--- src/rtl/mux_word_serializer_pkg.sv ---
// Shared types and sizing constants for the word serializer and its 64:1 select tree.
package mux_word_serializer_pkg;

  localparam int WIDTH_DEF  = 64;
  localparam int SEL_W_DEF  = 6;
  localparam int MUX_INPUTS = 64;

  typedef enum logic {
    ST_IDLE  = 1'b0,
    ST_SHIFT = 1'b1
  } state_e;

  // The select must address every mux input exactly, with no spare codes.
  function automatic bit sel_w_ok(input int width, input int sel_w);
    return sel_w == $clog2(width);
  endfunction

endpackage

--- src/rtl/mux_word_serializer_mux64x1.sv ---
// 64:1 bit select built as eight 8:1 leaves feeding a final 8:1 stage.
module mux_word_serializer_mux64x1 (
  input  logic [63:0] data_i,
  input  logic [5:0]  sel_i,
  output logic        bit_o
);

  logic [7:0] leaf;

  for (genvar g = 0; g < 8; g++) begin : g_leaf
    logic [7:0] grp;
    assign grp     = data_i[g*8 +: 8];
    assign leaf[g] = grp[sel_i[2:0]];
  end

  assign bit_o = leaf[sel_i[5:3]];

endmodule

--- src/rtl/mux_word_serializer.sv ---
// Loads a parallel word over valid/ready and walks the mux select across bits [len:0],
// presenting one bit per consumer handshake with first/last qualifiers.
//
//  state    | meaning
//  ST_IDLE  | no word held; in_ready high, waiting for a producer word
//  ST_SHIFT | word held; ser_bit valid, select advances on each accepted bit
module mux_word_serializer
  import mux_word_serializer_pkg::*;
#(
  parameter int WIDTH     = WIDTH_DEF,
  parameter int SEL_W     = SEL_W_DEF,
  parameter bit MSB_FIRST = 1'b0
) (
  input  logic             clk_i,
  input  logic             rst_i,
  input  logic [WIDTH-1:0] in_data_i,
  input  logic [SEL_W-1:0] in_len_i,
  input  logic             in_valid_i,
  output logic             in_ready_o,
  output logic             ser_bit_o,
  output logic             ser_valid_o,
  input  logic             ser_ready_i,
  output logic             ser_first_o,
  output logic             ser_last_o,
  output logic [SEL_W-1:0] sel_idx_o,
  output logic             busy_o
);

  if (!sel_w_ok(WIDTH, SEL_W) || WIDTH != MUX_INPUTS) begin : g_cfg_err
    $error("mux_word_serializer: WIDTH must be 64 and SEL_W must be clog2(WIDTH)");
  end

  state_e           state_q, state_d;
  logic [WIDTH-1:0] word_q,  word_d;
  logic [SEL_W-1:0] len_q,   len_d;
  logic [SEL_W-1:0] sel_q,   sel_d;

  logic             shifting;
  logic             at_last;
  logic             beat;
  logic             load;
  logic [SEL_W-1:0] start_idx;
  logic [SEL_W-1:0] end_idx;

  assign start_idx = MSB_FIRST ? len_q : '0;
  assign end_idx   = MSB_FIRST ? '0 : len_q;

  assign shifting = (state_q == ST_SHIFT);
  assign at_last  = shifting & (sel_q == end_idx);
  assign beat     = shifting & ser_ready_i;

  // Ready on the final beat lets the next word load without an idle cycle.
  assign in_ready_o = ~rst_i & (~shifting | (beat & at_last));
  assign load       = in_valid_i & in_ready_o;

  always_comb begin
    state_d = state_q;
    word_d  = word_q;
    len_d   = len_q;
    sel_d   = sel_q;
    if (load) begin
      state_d = ST_SHIFT;
      word_d  = in_data_i;
      len_d   = in_len_i;
      sel_d   = MSB_FIRST ? in_len_i : '0;
    end else if (beat) begin
      if (at_last) begin
        state_d = ST_IDLE;
      end else if (MSB_FIRST) begin
        sel_d = sel_q - SEL_W'(1);
      end else begin
        sel_d = sel_q + SEL_W'(1);
      end
    end
  end

  always_ff @(posedge clk_i) begin
    if (rst_i) begin
      state_q <= ST_IDLE;
      word_q  <= '0;
      len_q   <= '0;
      sel_q   <= '0;
    end else begin
      state_q <= state_d;
      word_q  <= word_d;
      len_q   <= len_d;
      sel_q   <= sel_d;
    end
  end

  mux_word_serializer_mux64x1 u_mux (
    .data_i (word_q),
    .sel_i  (sel_q),
    .bit_o  (ser_bit_o)
  );

  assign ser_valid_o = shifting;
  assign busy_o      = shifting;
  assign ser_first_o = shifting & (sel_q == start_idx);
  assign ser_last_o  = at_last;
  assign sel_idx_o   = sel_q;

endmodule
--- config.mk ---
export PLATFORM = ihp-sg13g2
export DESIGN_NAME = mux_word_serializer
export DESIGN_NICKNAME = d
export VERILOG_FILES = /design/src/rtl/mux_word_serializer_pkg.sv /design/src/rtl/mux_word_serializer_mux64x1.sv /design/src/rtl/mux_word_serializer.sv
export SDC_FILE = /design/constraint.sdc
export NUM_CORES = 1
export LEC_CHECK = 0
export BUFFER_PORTS_ARGS = -buffer_cell sg13g2_buf_1
export CORE_UTILIZATION = 62
export CTS_BUF_LIST = sg13g2_buf_8
export DETAILED_ROUTE_END_ITERATION = 8
export HOLD_SLACK_MARGIN = 0.03
export PLACE_DENSITY = 0.94
export SLEW_MARGIN = 20
export SYNTH_ARGS = -nofsm -noshare
export SYNTH_HDL_FRONTEND = slang
export SYNTH_SLANG_ARGS = --single-unit
--- constraint.sdc ---
create_clock -name clk_i -period 2.7 [get_ports clk_i]
set_input_delay 0.405 -clock clk_i [delete_from_list [all_inputs] [get_ports clk_i]]
set_output_delay 0.405 -clock clk_i [all_outputs]
set_load 0.1 [all_outputs]
Word level (Yosys, flattened, before mapping). Index checks and enable logic that the tools add are counted.

Add/sub/neg operators: 1. Magnitude comparators: 2. Equal/unequal tests: 1. Muxes and demuxes: 21. Bitwise gates (word level): 10. Reductions and logical operators: 6.

Operators with widths (count): $bmux W1 S3 (9); $mux W1 (12); $lt A3 B4 Y1 const B (2); $add A6 B1 Y6 const B (1); $and A1 B1 Y1 (6); $eq A6 B6 Y1 (1); $logic_not A6 Y1 (1); $reduce_and A2 Y1 (2); $reduce_bool A2 Y1 (2); $not A1 Y1 (3); $reduce_or A2 Y1 (1); $or A1 B1 Y1 (1).

Bits in registers: 77. Input port bits: 74. Output and inout port bits: 12. Word-level logic and storage cells: 45.

Depth between registers and ports, before layout. Gate-level depths: netlist of the first run.

Depth after elaboration: 8. Mapped depth: 8. Gate-level depth less buffers: 5.

Modules after synthesis. A second synthesis of the first run with hierarchy kept.

Cell total of the unflattened synthesis: 397. Area total of the unflattened synthesis: 8103.1 µm².

Modules (own cells, without submodules): mux_word_serializer (times used 1, cells each 366, area each 7112.4 µm², sequential area each 3772.1 µm²); mux_word_serializer_mux64x1 (times used 1, cells each 31, area each 990.7 µm², sequential area each 0.0 µm²).

Least setup slack after synthesis of the first run. OpenSTA, ideal clock, no wires.

Path kind: register to output. Start point: reg sel_q[0], in the netlist sel_idx_o[0]. End point: out ser_bit_o. Arrival time: 2.193 ns. Data required time: 2.295 ns. Path slack: 0.102 ns. Cell stages (with the launch flop): 6. Buffers on the path: 2. Cell sequence: dfrbpq_1 buf_4 buf_1 mux4_1 a22oi_1 a221oi_1.

Cells in the longest elaborated chain, start to end: 4. Elaborated cells on any way between the ends: 18. Those cells by class: 18 x mux.

RTL lines: start: declaration (line mux_word_serializer.sv:36) `logic [SEL_W-1:0] sel_q, sel_d;`; start signal: assignment (line mux_word_serializer.sv:87) `sel_q <= sel_d;`; $bmux W1 S3 (line mux_word_serializer_mux64x1.sv:13) `assign leaf[g] = grp[sel_i[2:0]];`; $mux W1 (not written as such) (line mux_word_serializer_mux64x1.sv:13); $bmux W1 S3 (*) (line mux_word_serializer_mux64x1.sv:16) `assign bit_o = leaf[sel_i[5:3]];`; $mux W1 (not written as such) (*) (line mux_word_serializer_mux64x1.sv:16); end: declaration (line mux_word_serializer.sv:20) `output logic ser_bit_o,`.

Mark *: on every way between the ends. The rest lies on a longest branch, timed or not. The select of a mux whose other input is x is not followed.

Worst setup path in the final report of the first run.
Start point: reg sel_q[1], in the netlist sel_idx_o[1]. End point: out ser_bit_o.

The elaborated chain is that of the path after synthesis.

==> results.txt, run 1 <==
- The most used flip-flop cell after synthesis is sg13g2_dfrbpq_1.
- Worst vdd ir: 2.99 mV
- The die is 146 µm wide.
- Ports: 86
- Routability-driven placement finished with a final weighted congestion of 0.511.
* Top Family by Delay on Critical Path: buffers and inverters
- Mapped cell area: 0.00761 mm²
* Final routed DRC violation total: 0
- Of the cells placed in the final design, the portion with a size suffix greater than 1 is 3.43%.
- Clock tree synthesis found a total of 77 sinks.
* Final Instance Count excl. Fillers: 525
* Data required time at the worst endpoint: 2300 ps
- The worst setup path is launched from a flop.
* FF-to-FF path depth: 7
* Aggregate routed wire length: 14,100 µm
- Vertical extent of the die: 146 µm
- In this run the biggest area consumer among cell types represents 49.6% of the synthesized area.
* Startpoint of the worst hold path: in_data_i[18]
- Of the available clock period, the critical path in the final layout requires 84.2%.
- The wire-length estimate of the detail-placed layout is 11,300 µm.
- PnR Total Power: 0.00270 W
- Internal cell power: 0.00225 W
* Net Sw Frac: 16.7%
- Minimum period implied by the final worst setup slack: 2270 ps
* Part of the Yosys area used for sequential elements: 49.6%
* Clk_skew: 2.93 ps
- Post-synthesis sequential element count: 77
- The first TritonRoute pass finished after 4 iterations.
- For this run, the post-layout net count is 598.
- Number of global-route vias before repair: 3,256
- In the routed layout, each cell is associated on average with a via count of 5.66.
- Traced cell by cell, the critical path runs through buf_1 > mux4_1 > a22oi_1 > nand4_1 > o21ai_1 > a221oi_1 > buf_1.
* Achievable frequency: 440 MHz
- The first routing iteration left 155 violations.
- CTS tree: done
- First-pass GRT wire length: 22,100 µm
* Gate count of the mapped netlist: 339
- Of all cell types, the one taking the most synthesized area is sg13g2_dfrbpq_1.
- Clock-pin slew was measured on the worst setup and hold paths at 30 ps.
- Die area: 0.0213 mm²
- For this design the total switching power over the nets is 0.000450 W.
* WHS Endpoint: word_q[18]
- Post-cts hold buffer count: 0
- Root Driver: sg13g2_buf_8
- Setup CP Type: flop to output pin
- Number of buffers and inverters on the critical path: 2
- Post-Route Setup TNS: 0 ps
- Sum of overflow across all layers after global routing: 0
- Transition time at the pin with the least slew margin: 437 ps
* Number of hold-slack violations in the final timing report: 0
- Static leakage power: 230 nW
- Count of input and output buffers: 85
- Number of antenna violations at the first check in global routing: 0
- Well-Tap Cells: 0
- The setup check on the worst reg-to-reg path leaves a slack of 940 ps.
- Worst hold path stage count: 2
- The H-tree generated during clock tree synthesis spans 4 levels.
- Count of maximum capacitance violations: 0
* Crit Path Max Fanout: 8
- Combinational Power Share: 9.7%
- Sequential share of power: 62.4%
* Result of the run: finished with violations
- Number of max-fanout violations in the final report: 1
* Crit-path slowest cell: sg13g2_buf_1
- Main area contributors after synthesis: sg13g2_dfrbpq_1, sg13g2_mux2_1, sg13g2_nor2b_1
- Remaining antenna violation count: 0
- A synthesized cell averages 22.5 µm².
* Starting density of the core: 65.1%
* Post-route cell area: 0.00891 mm²
- Worst-skew pair later-pin latency: 220 ps
* Total routing resource utilization after global routing: 9.43%
* Clock network fraction of total power: 27.9%
* Relative slew slack: 82.6%
- CTS buffer count: 17
- The checks that failed: fanout limit.
- For this run, the number of Yosys warnings is 1.
- The worst hold path belongs to the class primary input to flop.
* Destination of the worst register-to-register timing path: word_q[26]
- In this run the standard cell core region covers 0.0117 mm².
* Growth of design area from synthesis to finish: 17.0%
- Most common cell type on the critical path: sg13g2_buf_1
* Worst-case setup slack after placement: 695 ps
- CP endpoint kind: output pin
* Via total after detailed routing: 2,974
- Num rows: 28
* Cell Pwr Density: 303 mW/mm²
- Largest stage delay on the critical path: 360 ps
- Worst path setup slack after routing: 427 ps
- Wire length per cell: 26.9 µm
- Instance count on the critical path: 7
- Setup repair after global routing left no endpoint under its margin.
- Diode count: 0
- Final-report setup violation count: 0
- The worst register-to-register path begins at sel_idx_o[4].
- At the worst endpoint, the arrival time is 1870 ps.
- Post-CTS Setup Bufs: 0
* Max clock buf depth: 2
* Post-placement cell area: 0.00849 mm²
* Final Max Slew Viols: 0
* Number of cells in the design after placement: 505
* Pin count of the biggest net entering global routing: 17
- After synthesis, the netlist uses 29 different library cells.
- Count of cells resized by post-cts repair: 0
## synthesized netlist by cell type, types with 3 or more instances
library cell and n:
sg13g2_dfrbpq_1 77, sg13g2_nor2b_1 74, sg13g2_mux2_1 72, sg13g2_buf_1 17
sg13g2_mux4_1 15, sg13g2_nand2_1 9, sg13g2_a221oi_1 8, sg13g2_buf_16 7
sg13g2_o21ai_1 7, sg13g2_nor2_1 6, sg13g2_xor2_1 6, sg13g2_a22oi_1 5
sg13g2_a21oi_1 4, sg13g2_nand3_1 4, sg13g2_nand3b_1 4, sg13g2_buf_2 3
sg13g2_buf_8 3
## layout by cell type, fill, tap and decap left out, drive strengths merged
cell / netlist / final
buf: 31 / 138
dfrbpq: 77 / 77
tiehi: 1 / 77
nor2b: 74 / 74
mux2: 72 / 72
mux4: 15 / 15
nand2: 9 / 9
a221oi: 8 / 8
o21ai: 7 / 7
xor2: 6 / 6
nor2: 6 / 6
a22oi: 5 / 5
inv: 2 / 5
nand3: 4 / 4
a21oi: 4 / 4
nand3b: 4 / 4
and3: 2 / 2
nor3: 2 / 2
and2: 2 / 2
nand2b: 2 / 2
a21o: 2 / 2
nor4: 1 / 1
and4: 1 / 1
nand4: 1 / 1
or3: 1 / 1
## power groups by stage
stage               Clock (W)  Combinational, W  Sequential [W]
finish               0.000752          0.000261         0.00168
floorplan                   0          0.000224         0.00168
CTS                  0.000761          0.000259         0.00168
global placement            0          0.000247         0.00169
detailed placement          0          0.000257         0.00170
global route         0.000811          0.000282         0.00169
## metal layers
metal	up-vias	track usage (%)	wire length (µm)
Metal5	-	0	0
Metal4	0	0.974	704
Metal3	100	13.2	5740
Metal2	1306	25.1	7680
Metal1	1568	-	-
## flip-flops by register name, indices dropped and copies added (netlist names)
register	count
busy_o	1
end_idx	6
sel_idx_o	6
word_q	64
## how the worst max path moves through the flow
stage | start | end | slack [ps]
finish | sel_idx_o[1] | ser_bit_o | 430
global route | sel_idx_o[1] | ser_bit_o | 290
CTS | sel_idx_o[1] | ser_bit_o | 430
detailed placement | sel_idx_o[1] | ser_bit_o | 690
global placement | sel_idx_o[1] | ser_bit_o | 740
floorplan | sel_idx_o[0] | ser_bit_o | 100
## area by class of cell
| class | count | area, µm² |
|---|---|---|
| Fill cell | 477 | 2780 |
| Timing Repair Buffer | 121 | 878 |
| Tie cell | 77 | 559 |
| Multi-Input combinational cell | 228 | 3270 |
| Sequential cell | 77 | 3770 |
| Clock buffer | 17 | 401 |
| Inverter | 2 | 10.9 |
| Clock inverter | 3 | 16.3 |
## metrics by stage
stage / util, % / hold slack, ps
2_1_floorplan: - / 362
3_3_place_gp: 72.6 / 370
6_report: 76.2 / 368
3_5_place_dp: 72.6 / 379
5_1_grt: 76.2 / 340
4_1_cts: 76.2 / 357
## cell families after synthesis
family / share of synthesized area (%)
AOI/OAI and AO/OA: 3.88
xor gates and xnor gates: 1.14
buffers and inverters: 7.41
DFF: 49.6
muxes: 24.7
other: 0.0954
and+or+nand+nor: 13.2
Note: power is estimated with default switching activity, not from simulation.
==> run 2: changes to the inputs <==
- CORE_UTILIZATION: 62 -> 52
- PLACE_DENSITY: 0.94 -> 0.85
- clock period: 2.7 -> 1.8 ns (I/O delays scaled with it)
==> run 2 against run 1 <==
  * The flow still finishes with violations (fanout limit)
  * Highest routed layer unchanged
  * Critical endpoint unchanged
  * Critical path type unchanged
  * Worst setup slack lost 350 ps
  * Non-clock buffer count grew 3
  * Register-to-register slack lost 800 ps
  * Total power grew 52%
  * Global-route usage shrank 1.8 points
==> results.txt, run 2 (synthesis gave the netlist of run 1 again) <==
- The iteration count of the initial detailed-routing pass came to 4 (unchanged).
- The initial standard-cell utilization of the core came to 53.9% (-11 points).
- Startpoint of the worst hold path: in_data_i[63]
- Final HPWL DP: 10,500 µm (-7.0%)
* Well-Tap Cells: 0 (unchanged)
* CTS buffer count: 17 (unchanged)
- Arrival time worst endpoint: 1450 ps (-420 ps)
* Final-report setup violation count: 0 (unchanged)
- The number of max-fanout violations in the final report came to 1 (unchanged).
- The full die area was 0.0243 mm² (+14%).
- The average via count per standard cell came to 5.40 (-4.6%).
- Class of the tightest hold or removal check: primary input to flop
- Leading cell types in the layout, fill and taps excluded: sg13g2_buf_1, sg13g2_tiehi, sg13g2_nor2b_1, sg13g2_dfrbpq_1, sg13g2_mux2_1
* Relative slew slack: 82.5% (-0.11 points)
- The cell depth of the worst flop-to-flop path came to 8 (+1).
- Fraction of layout instances using a drive strength above 1: 7.22% (+3.8 points)
- Vertical extent of the die: 156 µm (+7.0%)
- GPL Wtd Cong: 0.523 (+2.2%)
* WHS Endpoint: word_q[63]
* Final routed DRC violation total: 0 (unchanged)
* Fin crit share: 95.5%
- The final worst clock skew came to 5.70 ps (+2.76 ps).
- Worst-skew pair later-pin latency: 230 ps (about the same)
- Worst hold path stage count: 2 (unchanged)
- Total routing resource utilization after global routing: 7.65% (-1.8 points)
- STA classifies the critical path endpoint as an output pin.
- TritonCTS built the clock tree.
- Number of antenna violations at the first check in global routing: 0 (unchanged)
- The final-report max-slew violation count came to 0 (unchanged).
- The data required time of the worst path is 1530 ps (-770 ps).
- Worst hold slack: 227 ps (-141 ps)
* Post-placement cell area: 0.00858 mm² (+1.1%)
* Transition time at the pin with the least slew margin: 440 ps (+2.74 ps)
* Sum of overflow across all layers after global routing: 0 (unchanged)
- The number of nets in the finished design is 601 (+0.50%).
- The reported max-cap violation count came to 0 (unchanged).
* Violations in the final reports: fanout limit
- The core utilization of the finished layout came to 64.6% (-12 points).
- The Metal4 wire length came to 351 µm (-50%).
* Max clock buf depth: 2 (unchanged)
- Metal3 wire len: 5770 µm (+0.38%)
- The startpoint identified for the worst register-to-register timing path is sel_idx_o[2].
- The die span in x was 156 µm (+7.0%).
* Worst vdd ir: 8.10 mV (+170%)
- Result of the run: finished with violations
- The smallest clock period supported by the final layout is computed as 1720 ps.
* Number of hold-slack violations in the final timing report: 0 (unchanged)
- More flip-flops sit in one register than any other, and that register is word_q.
- Number of global-route vias before repair: 3,122 (-4.1%)
- Area of the core: 0.0141 mm² (+21%)
* Worst reg2reg setup slack: 140 ps (-800 ps)
- The average routed wire per standard cell is 24.9 µm (-7.6%).
* Pin count of the biggest net entering global routing: 17 (unchanged)
- The sum of negative setup slack is 0 ps (unchanged).
- The number of antenna diodes came to 0 (unchanged).
* Uppermost layer routed: Metal4
- The number of placement rows is 31 (+11%).
- The routed length on Metal2 came to 7310 µm (-4.9%).
- The number of routed nets with antenna violations came to 0 (unchanged).
* Destination of the worst register-to-register timing path: word_q[42]
- Leaving out fill and tap cells, the most frequent cell in the layout is sg13g2_buf_1.
- Root Driver: sg13g2_buf_8
* Ports: 86 (unchanged)
- Number of design-rule violations left by the first detailed-router iteration: 138 (-11%)
- H-tree depth reported by CTS: 4 (unchanged)
* Count of input and output buffers: 85 (unchanged)
- The total power divided by cell area was 451 mW/mm² (+49%).
* CTS clk-pin slew, worst paths: 30 ps (about the same)
* Via total after detailed routing: 2,918 (-1.9%)
- The critical path in this run is classified as flop to output pin.
- STA classifies the critical path startpoint as a flop.
- Flip-flop count of the largest register, all copies and words added: 64 (unchanged)
* Post-route cell area: 0.00912 mm² (+2.5%)
* Achievable frequency: 582 MHz
- The static leakage came to 368 nW (+60%).
- The total clock sinks is 77 (unchanged).
- Aggregate routed wire length: 13,400 µm (-5.0%)
* Growth of design area from synthesis to finish: 19.9%
- The largest fanout on the critical path was 7 (-1).
- The global-route wire length before repair came to 20,600 µm (-6.9%).
run 2: changes by cell type in the layout (fill, tap and decap cells not counted), sizes merged:
cell,before,now
inv,5,17
buf,138,141
run 2: timing repair:
action / in CTS / in global routing
pin swaps: 1 / 2
hold buffers: 0 / 0
setup buffers: 0 / 2
endpoints found under the setup margin: 1 / 1
resized for setup: 8 / 4
run 2: cell type report:
cell class / count / area [µm²]
fillers: 667 / 4990
flip-flops and latches: 77 / 3780
multi-input cells: 228 / 3270
repair buffers: 124 / 1020
tie cells: 77 / 559
clock buffers: 17 / 401
clock inverters: 15 / 81.6
inverters: 2 / 10.9
run 2: worst max-delay path by stage:
stage                 to    startpoint
5_1_grt        ser_bit_o  sel_idx_o[0]
4_1_cts        ser_bit_o  sel_idx_o[2]
2_1_floorplan  ser_bit_o  sel_idx_o[1]
6_report       ser_bit_o  sel_idx_o[0]
3_3_place_gp   ser_bit_o  sel_idx_o[2]
3_5_place_dp   ser_bit_o  sel_idx_o[2]
run 2: where the power goes:
part / switching [W] / internal [W] / total, W
clock network: 0.000480 / 0.000712 / 0.00119
registers: 0.0000431 / 0.00247 / 0.00252
logic: 0.000183 / 0.000223 / 0.000406
run 2: layer usage:
| layer | track usage (%) | vias to the layer above |
|---|---|---|
| Metal1 | - | 1577 |
| Metal2 | 19.4 | 1280 |
| Metal3 | 12.0 | 61 |
| Metal4 | 0 | 0 |
| Metal5 | 0 | - |
run 2: critical path, cell delays in order, from the launching register on:
cell             delay, ps
sg13g2_dfrbpq_2        220
sg13g2_buf_2           180
sg13g2_buf_1           140
sg13g2_inv_1            70
sg13g2_nor3_1          150
sg13g2_nor3_1           70
sg13g2_a221oi_1        100
sg13g2_a221oi_1        150
sg13g2_buf_8           140
run 2: through the flow:
step	setup WS, ps	instances	total power [W]
2_1_floorplan	-291	415	0.00287
5_1_grt	-14.3	540	0.00424
6_report	81.5	540	0.00411
4_1_cts	5.93	538	0.00413
3_5_place_dp	111	506	0.00294
3_3_place_gp	171	506	0.00292
==> run 3: changes to the inputs <==
- BUFFER_PORTS_ARGS: -buffer_cell sg13g2_buf_1 -> unset
- CORE_UTILIZATION: 52 -> 58
- DONT_BUFFER_PORTS: unset -> 1
- SETUP_SLACK_MARGIN: unset -> 0.4
==> run 3 against run 2 <==
  * The run still ends with fanout limit unresolved
  * Die area shrank 8.1%
  * Total power grew 0.32%
  * Largest cell class unchanged
  * Cell count shrank 14%
  * Critical endpoint unchanged
==> results.txt, run 3 (synthesis gave the netlist of run 1 again) <==
- Cell Pwr Density: 452 mW/mm² (+0.32%)
* CP endpoint kind: output pin
- The final worst clock skew was 6.30 ps (+0.606 ps).
- Fin crit share: 93.4% (-2.0 points)
* Well-Tap Cells: 0 (unchanged)
- The relative slew slack came to 82.6% (+0.091 points).
- Worst path setup slack after routing: 118 ps (+36.5 ps)
- Result of the run: finished with violations
* Die X-Extent: 150 µm (-4.1%)
- The initial antenna violation count came to 0 (unchanged).
- Max clock buf depth: 2 (unchanged)
- H-tree depth reported by CTS: 4 (unchanged)
* Number of design-rule violations left by the first detailed-router iteration: 155 (+12%)
- Data required time at the worst endpoint: 1530 ps (about the same)
* Post-Route Setup TNS: 0 ps (unchanged)
- The count of fill cells added during filler insertion is 467 (-30%).
* Count of maximum capacitance violations: 0 (unchanged)
* Post-route cell area: 0.00912 mm² (unchanged)
- Fraction of layout instances using a drive strength above 1: 13.1% (+5.8 points)
- Diode count: 0 (unchanged)
* RSZ-0062 raised after global routing: yes
* Area of the core: 0.0125 mm² (-11%)
- Commonest non-fill, non-tap cell in the layout: sg13g2_tiehi
* CTS clk-pin slew, worst paths: 30 ps (about the same)
- Flip-flop count of the largest register, all copies and words added: 64 (unchanged)
* Starting density of the core: 60.8% (+6.9 points)
- The peak supply drop came to 4.80 mV (-41%).
- CTS placed an instance of sg13g2_buf_8 at the clock tree root.
- Violations in the final reports: fanout limit
* Number of cells in the design after placement: 415 (-18%)
- Achievable frequency: 595 MHz (+2.2%)
- Number of global-route vias before repair: 2,820 (-9.7%)
* Number of max-fanout violations in the final report: 1 (unchanged)
* Final-report setup violation count: 0 (unchanged)
- The iteration count of the initial detailed-routing pass is 5 (+1).
- Worst-case setup slack after placement: 184 ps (+73.1 ps)
- PnR Total Power: 0.00413 W (+0.32%)
- The hold violation count in the final report is 0 (unchanged).
- The total clock sinks is 77 (unchanged).
- Class of the tightest hold or removal check: primary input to flop
- The clock network latency to the later pin of the worst-skew pair was 230 ps (about the same).
* Nets: 528 (-12%)
- The synthesis-to-finish area growth was 19.9% (unchanged).
- Minimum period implied by the final worst setup slack: 1680 ps (-36.5 ps)
- In the layout the commonest cells are sg13g2_tiehi, sg13g2_nor2b_1, sg13g2_mux2_1, sg13g2_dfrbpq_1, sg13g2_buf_8.
* Die area: 0.0224 mm² (-8.1%)
- Via total after detailed routing: 2,761 (-5.4%)
* Critical path launch point type: flop
- Num rows: 29 (-6.5%)
- The filler-free cell count of the finished design came to 467 (-14%).
* Wire length per cell: 29.1 µm (+17%)
- The total wirelength of the detailed-routed design came to 13,600 µm (+1.2%).
- Setup CP Type: flop to output pin
- The half-perimeter wire length after placement is 9880 µm (-6.0%).
- Transition time at the pin with the least slew margin: 437 ps (-2.28 ps)
* Vertical extent of the die: 150 µm (-4.1%)
- First-pass GRT wire length: 19,300 µm (-6.3%)
- Post-detailed-route via-to-cell ratio: 5.91 (+9.4%)
- Crit Path Max Fanout: 8 (+1)
- The maximum number of pins on one net before global-route repair was 80 (+63).
* Final Max Slew Viols: 0 (unchanged)
* Post-placement cell area: 0.00796 mm² (-7.2%)
- Sum of overflow across all layers after global routing: 0 (unchanged)
* Count of input and output buffers: 0 (-100%)
* Static leakage power: 294 nW (-20%)
* CTS tree: done
* Largest register by flop count: word_q
- The number of CTS-inserted buffers came to 17 (unchanged).
* Total routing resource utilization after global routing: 8.01% (+0.36 points)
* Arrival time worst endpoint: 1410 ps (-40 ps)
* Ports: 86 (unchanged)
- Remaining antenna violation count: 0 (unchanged)
- Final routed DRC violation total: 0 (unchanged)
- The final RePlAce weighted congestion is 0.513 (-1.8%).
-- run 3: critical path, cell delays in order (launching register included) --
cell             delay, ps
sg13g2_dfrbpq_2        240
sg13g2_buf_2           160
sg13g2_mux4_1          180
sg13g2_nand3_1          80
sg13g2_nand3b_1         60
sg13g2_a21oi_1          40
sg13g2_a221oi_1        250
sg13g2_buf_8           180
-- run 3: cell type report --
| class | instances | area [µm²] | area share, % |
|---|---|---|---|
| clock buffer | 17 | 401 | 4.39 |
| clock inverter | 15 | 81.6 | 0.895 |
| inverter | 2 | 10.9 | 0.119 |
| multi-input combinational | 228 | 3290 | 36.1 |
| sequential | 77 | 3780 | 41.5 |
| tie | 77 | 559 | 6.12 |
| timing repair buffer | 51 | 996 | 10.9 |
-- run 3: timing repair --
action	in CTS	in global routing
cloned	0	0
endpoints found under the setup margin	66	69
gates resized for setup	14	46
setup buffers	9	11
hold buffers	0	0
pin swaps	6	1
-- run 3: final timing paths --
path / startpoint / to / slack, ps / depth (start not counted)
max: sel_idx_o[0] / ser_bit_o / 120 / 7
min: rst_i / busy_o / 100 / 1
max reg2reg: sel_idx_o[1] / word_q[17] / 270 / 11
min reg2reg: sel_idx_o[5] / sel_idx_o[5] / 350 / 2
-- run 3: metrics by stage --
stage | hold WS, ps | utilization, %
3_3_place_gp | 338 | 63.6
3_5_place_dp | 339 | 63.6
6_report | 100 | 72.9
4_1_cts | 123 | 68.6
2_1_floorplan | 362 | -
5_1_grt | 95.0 | 72.9
-- run 3: power breakdown --
group          switching, W  internal (W)  total, W
logic              0.000168      0.000258  0.000426
clock network      0.000470      0.000712   0.00118
registers         0.0000463       0.00247   0.00252
total              0.000684       0.00344   0.00413
-- run 3: layer usage --
layer | GRT usage (%) | wire length (µm)
Metal5 | 0 | 0
Metal4 | 0.226 | 399
Metal3 | 13.0 | 6010
Metal2 | 19.5 | 7170
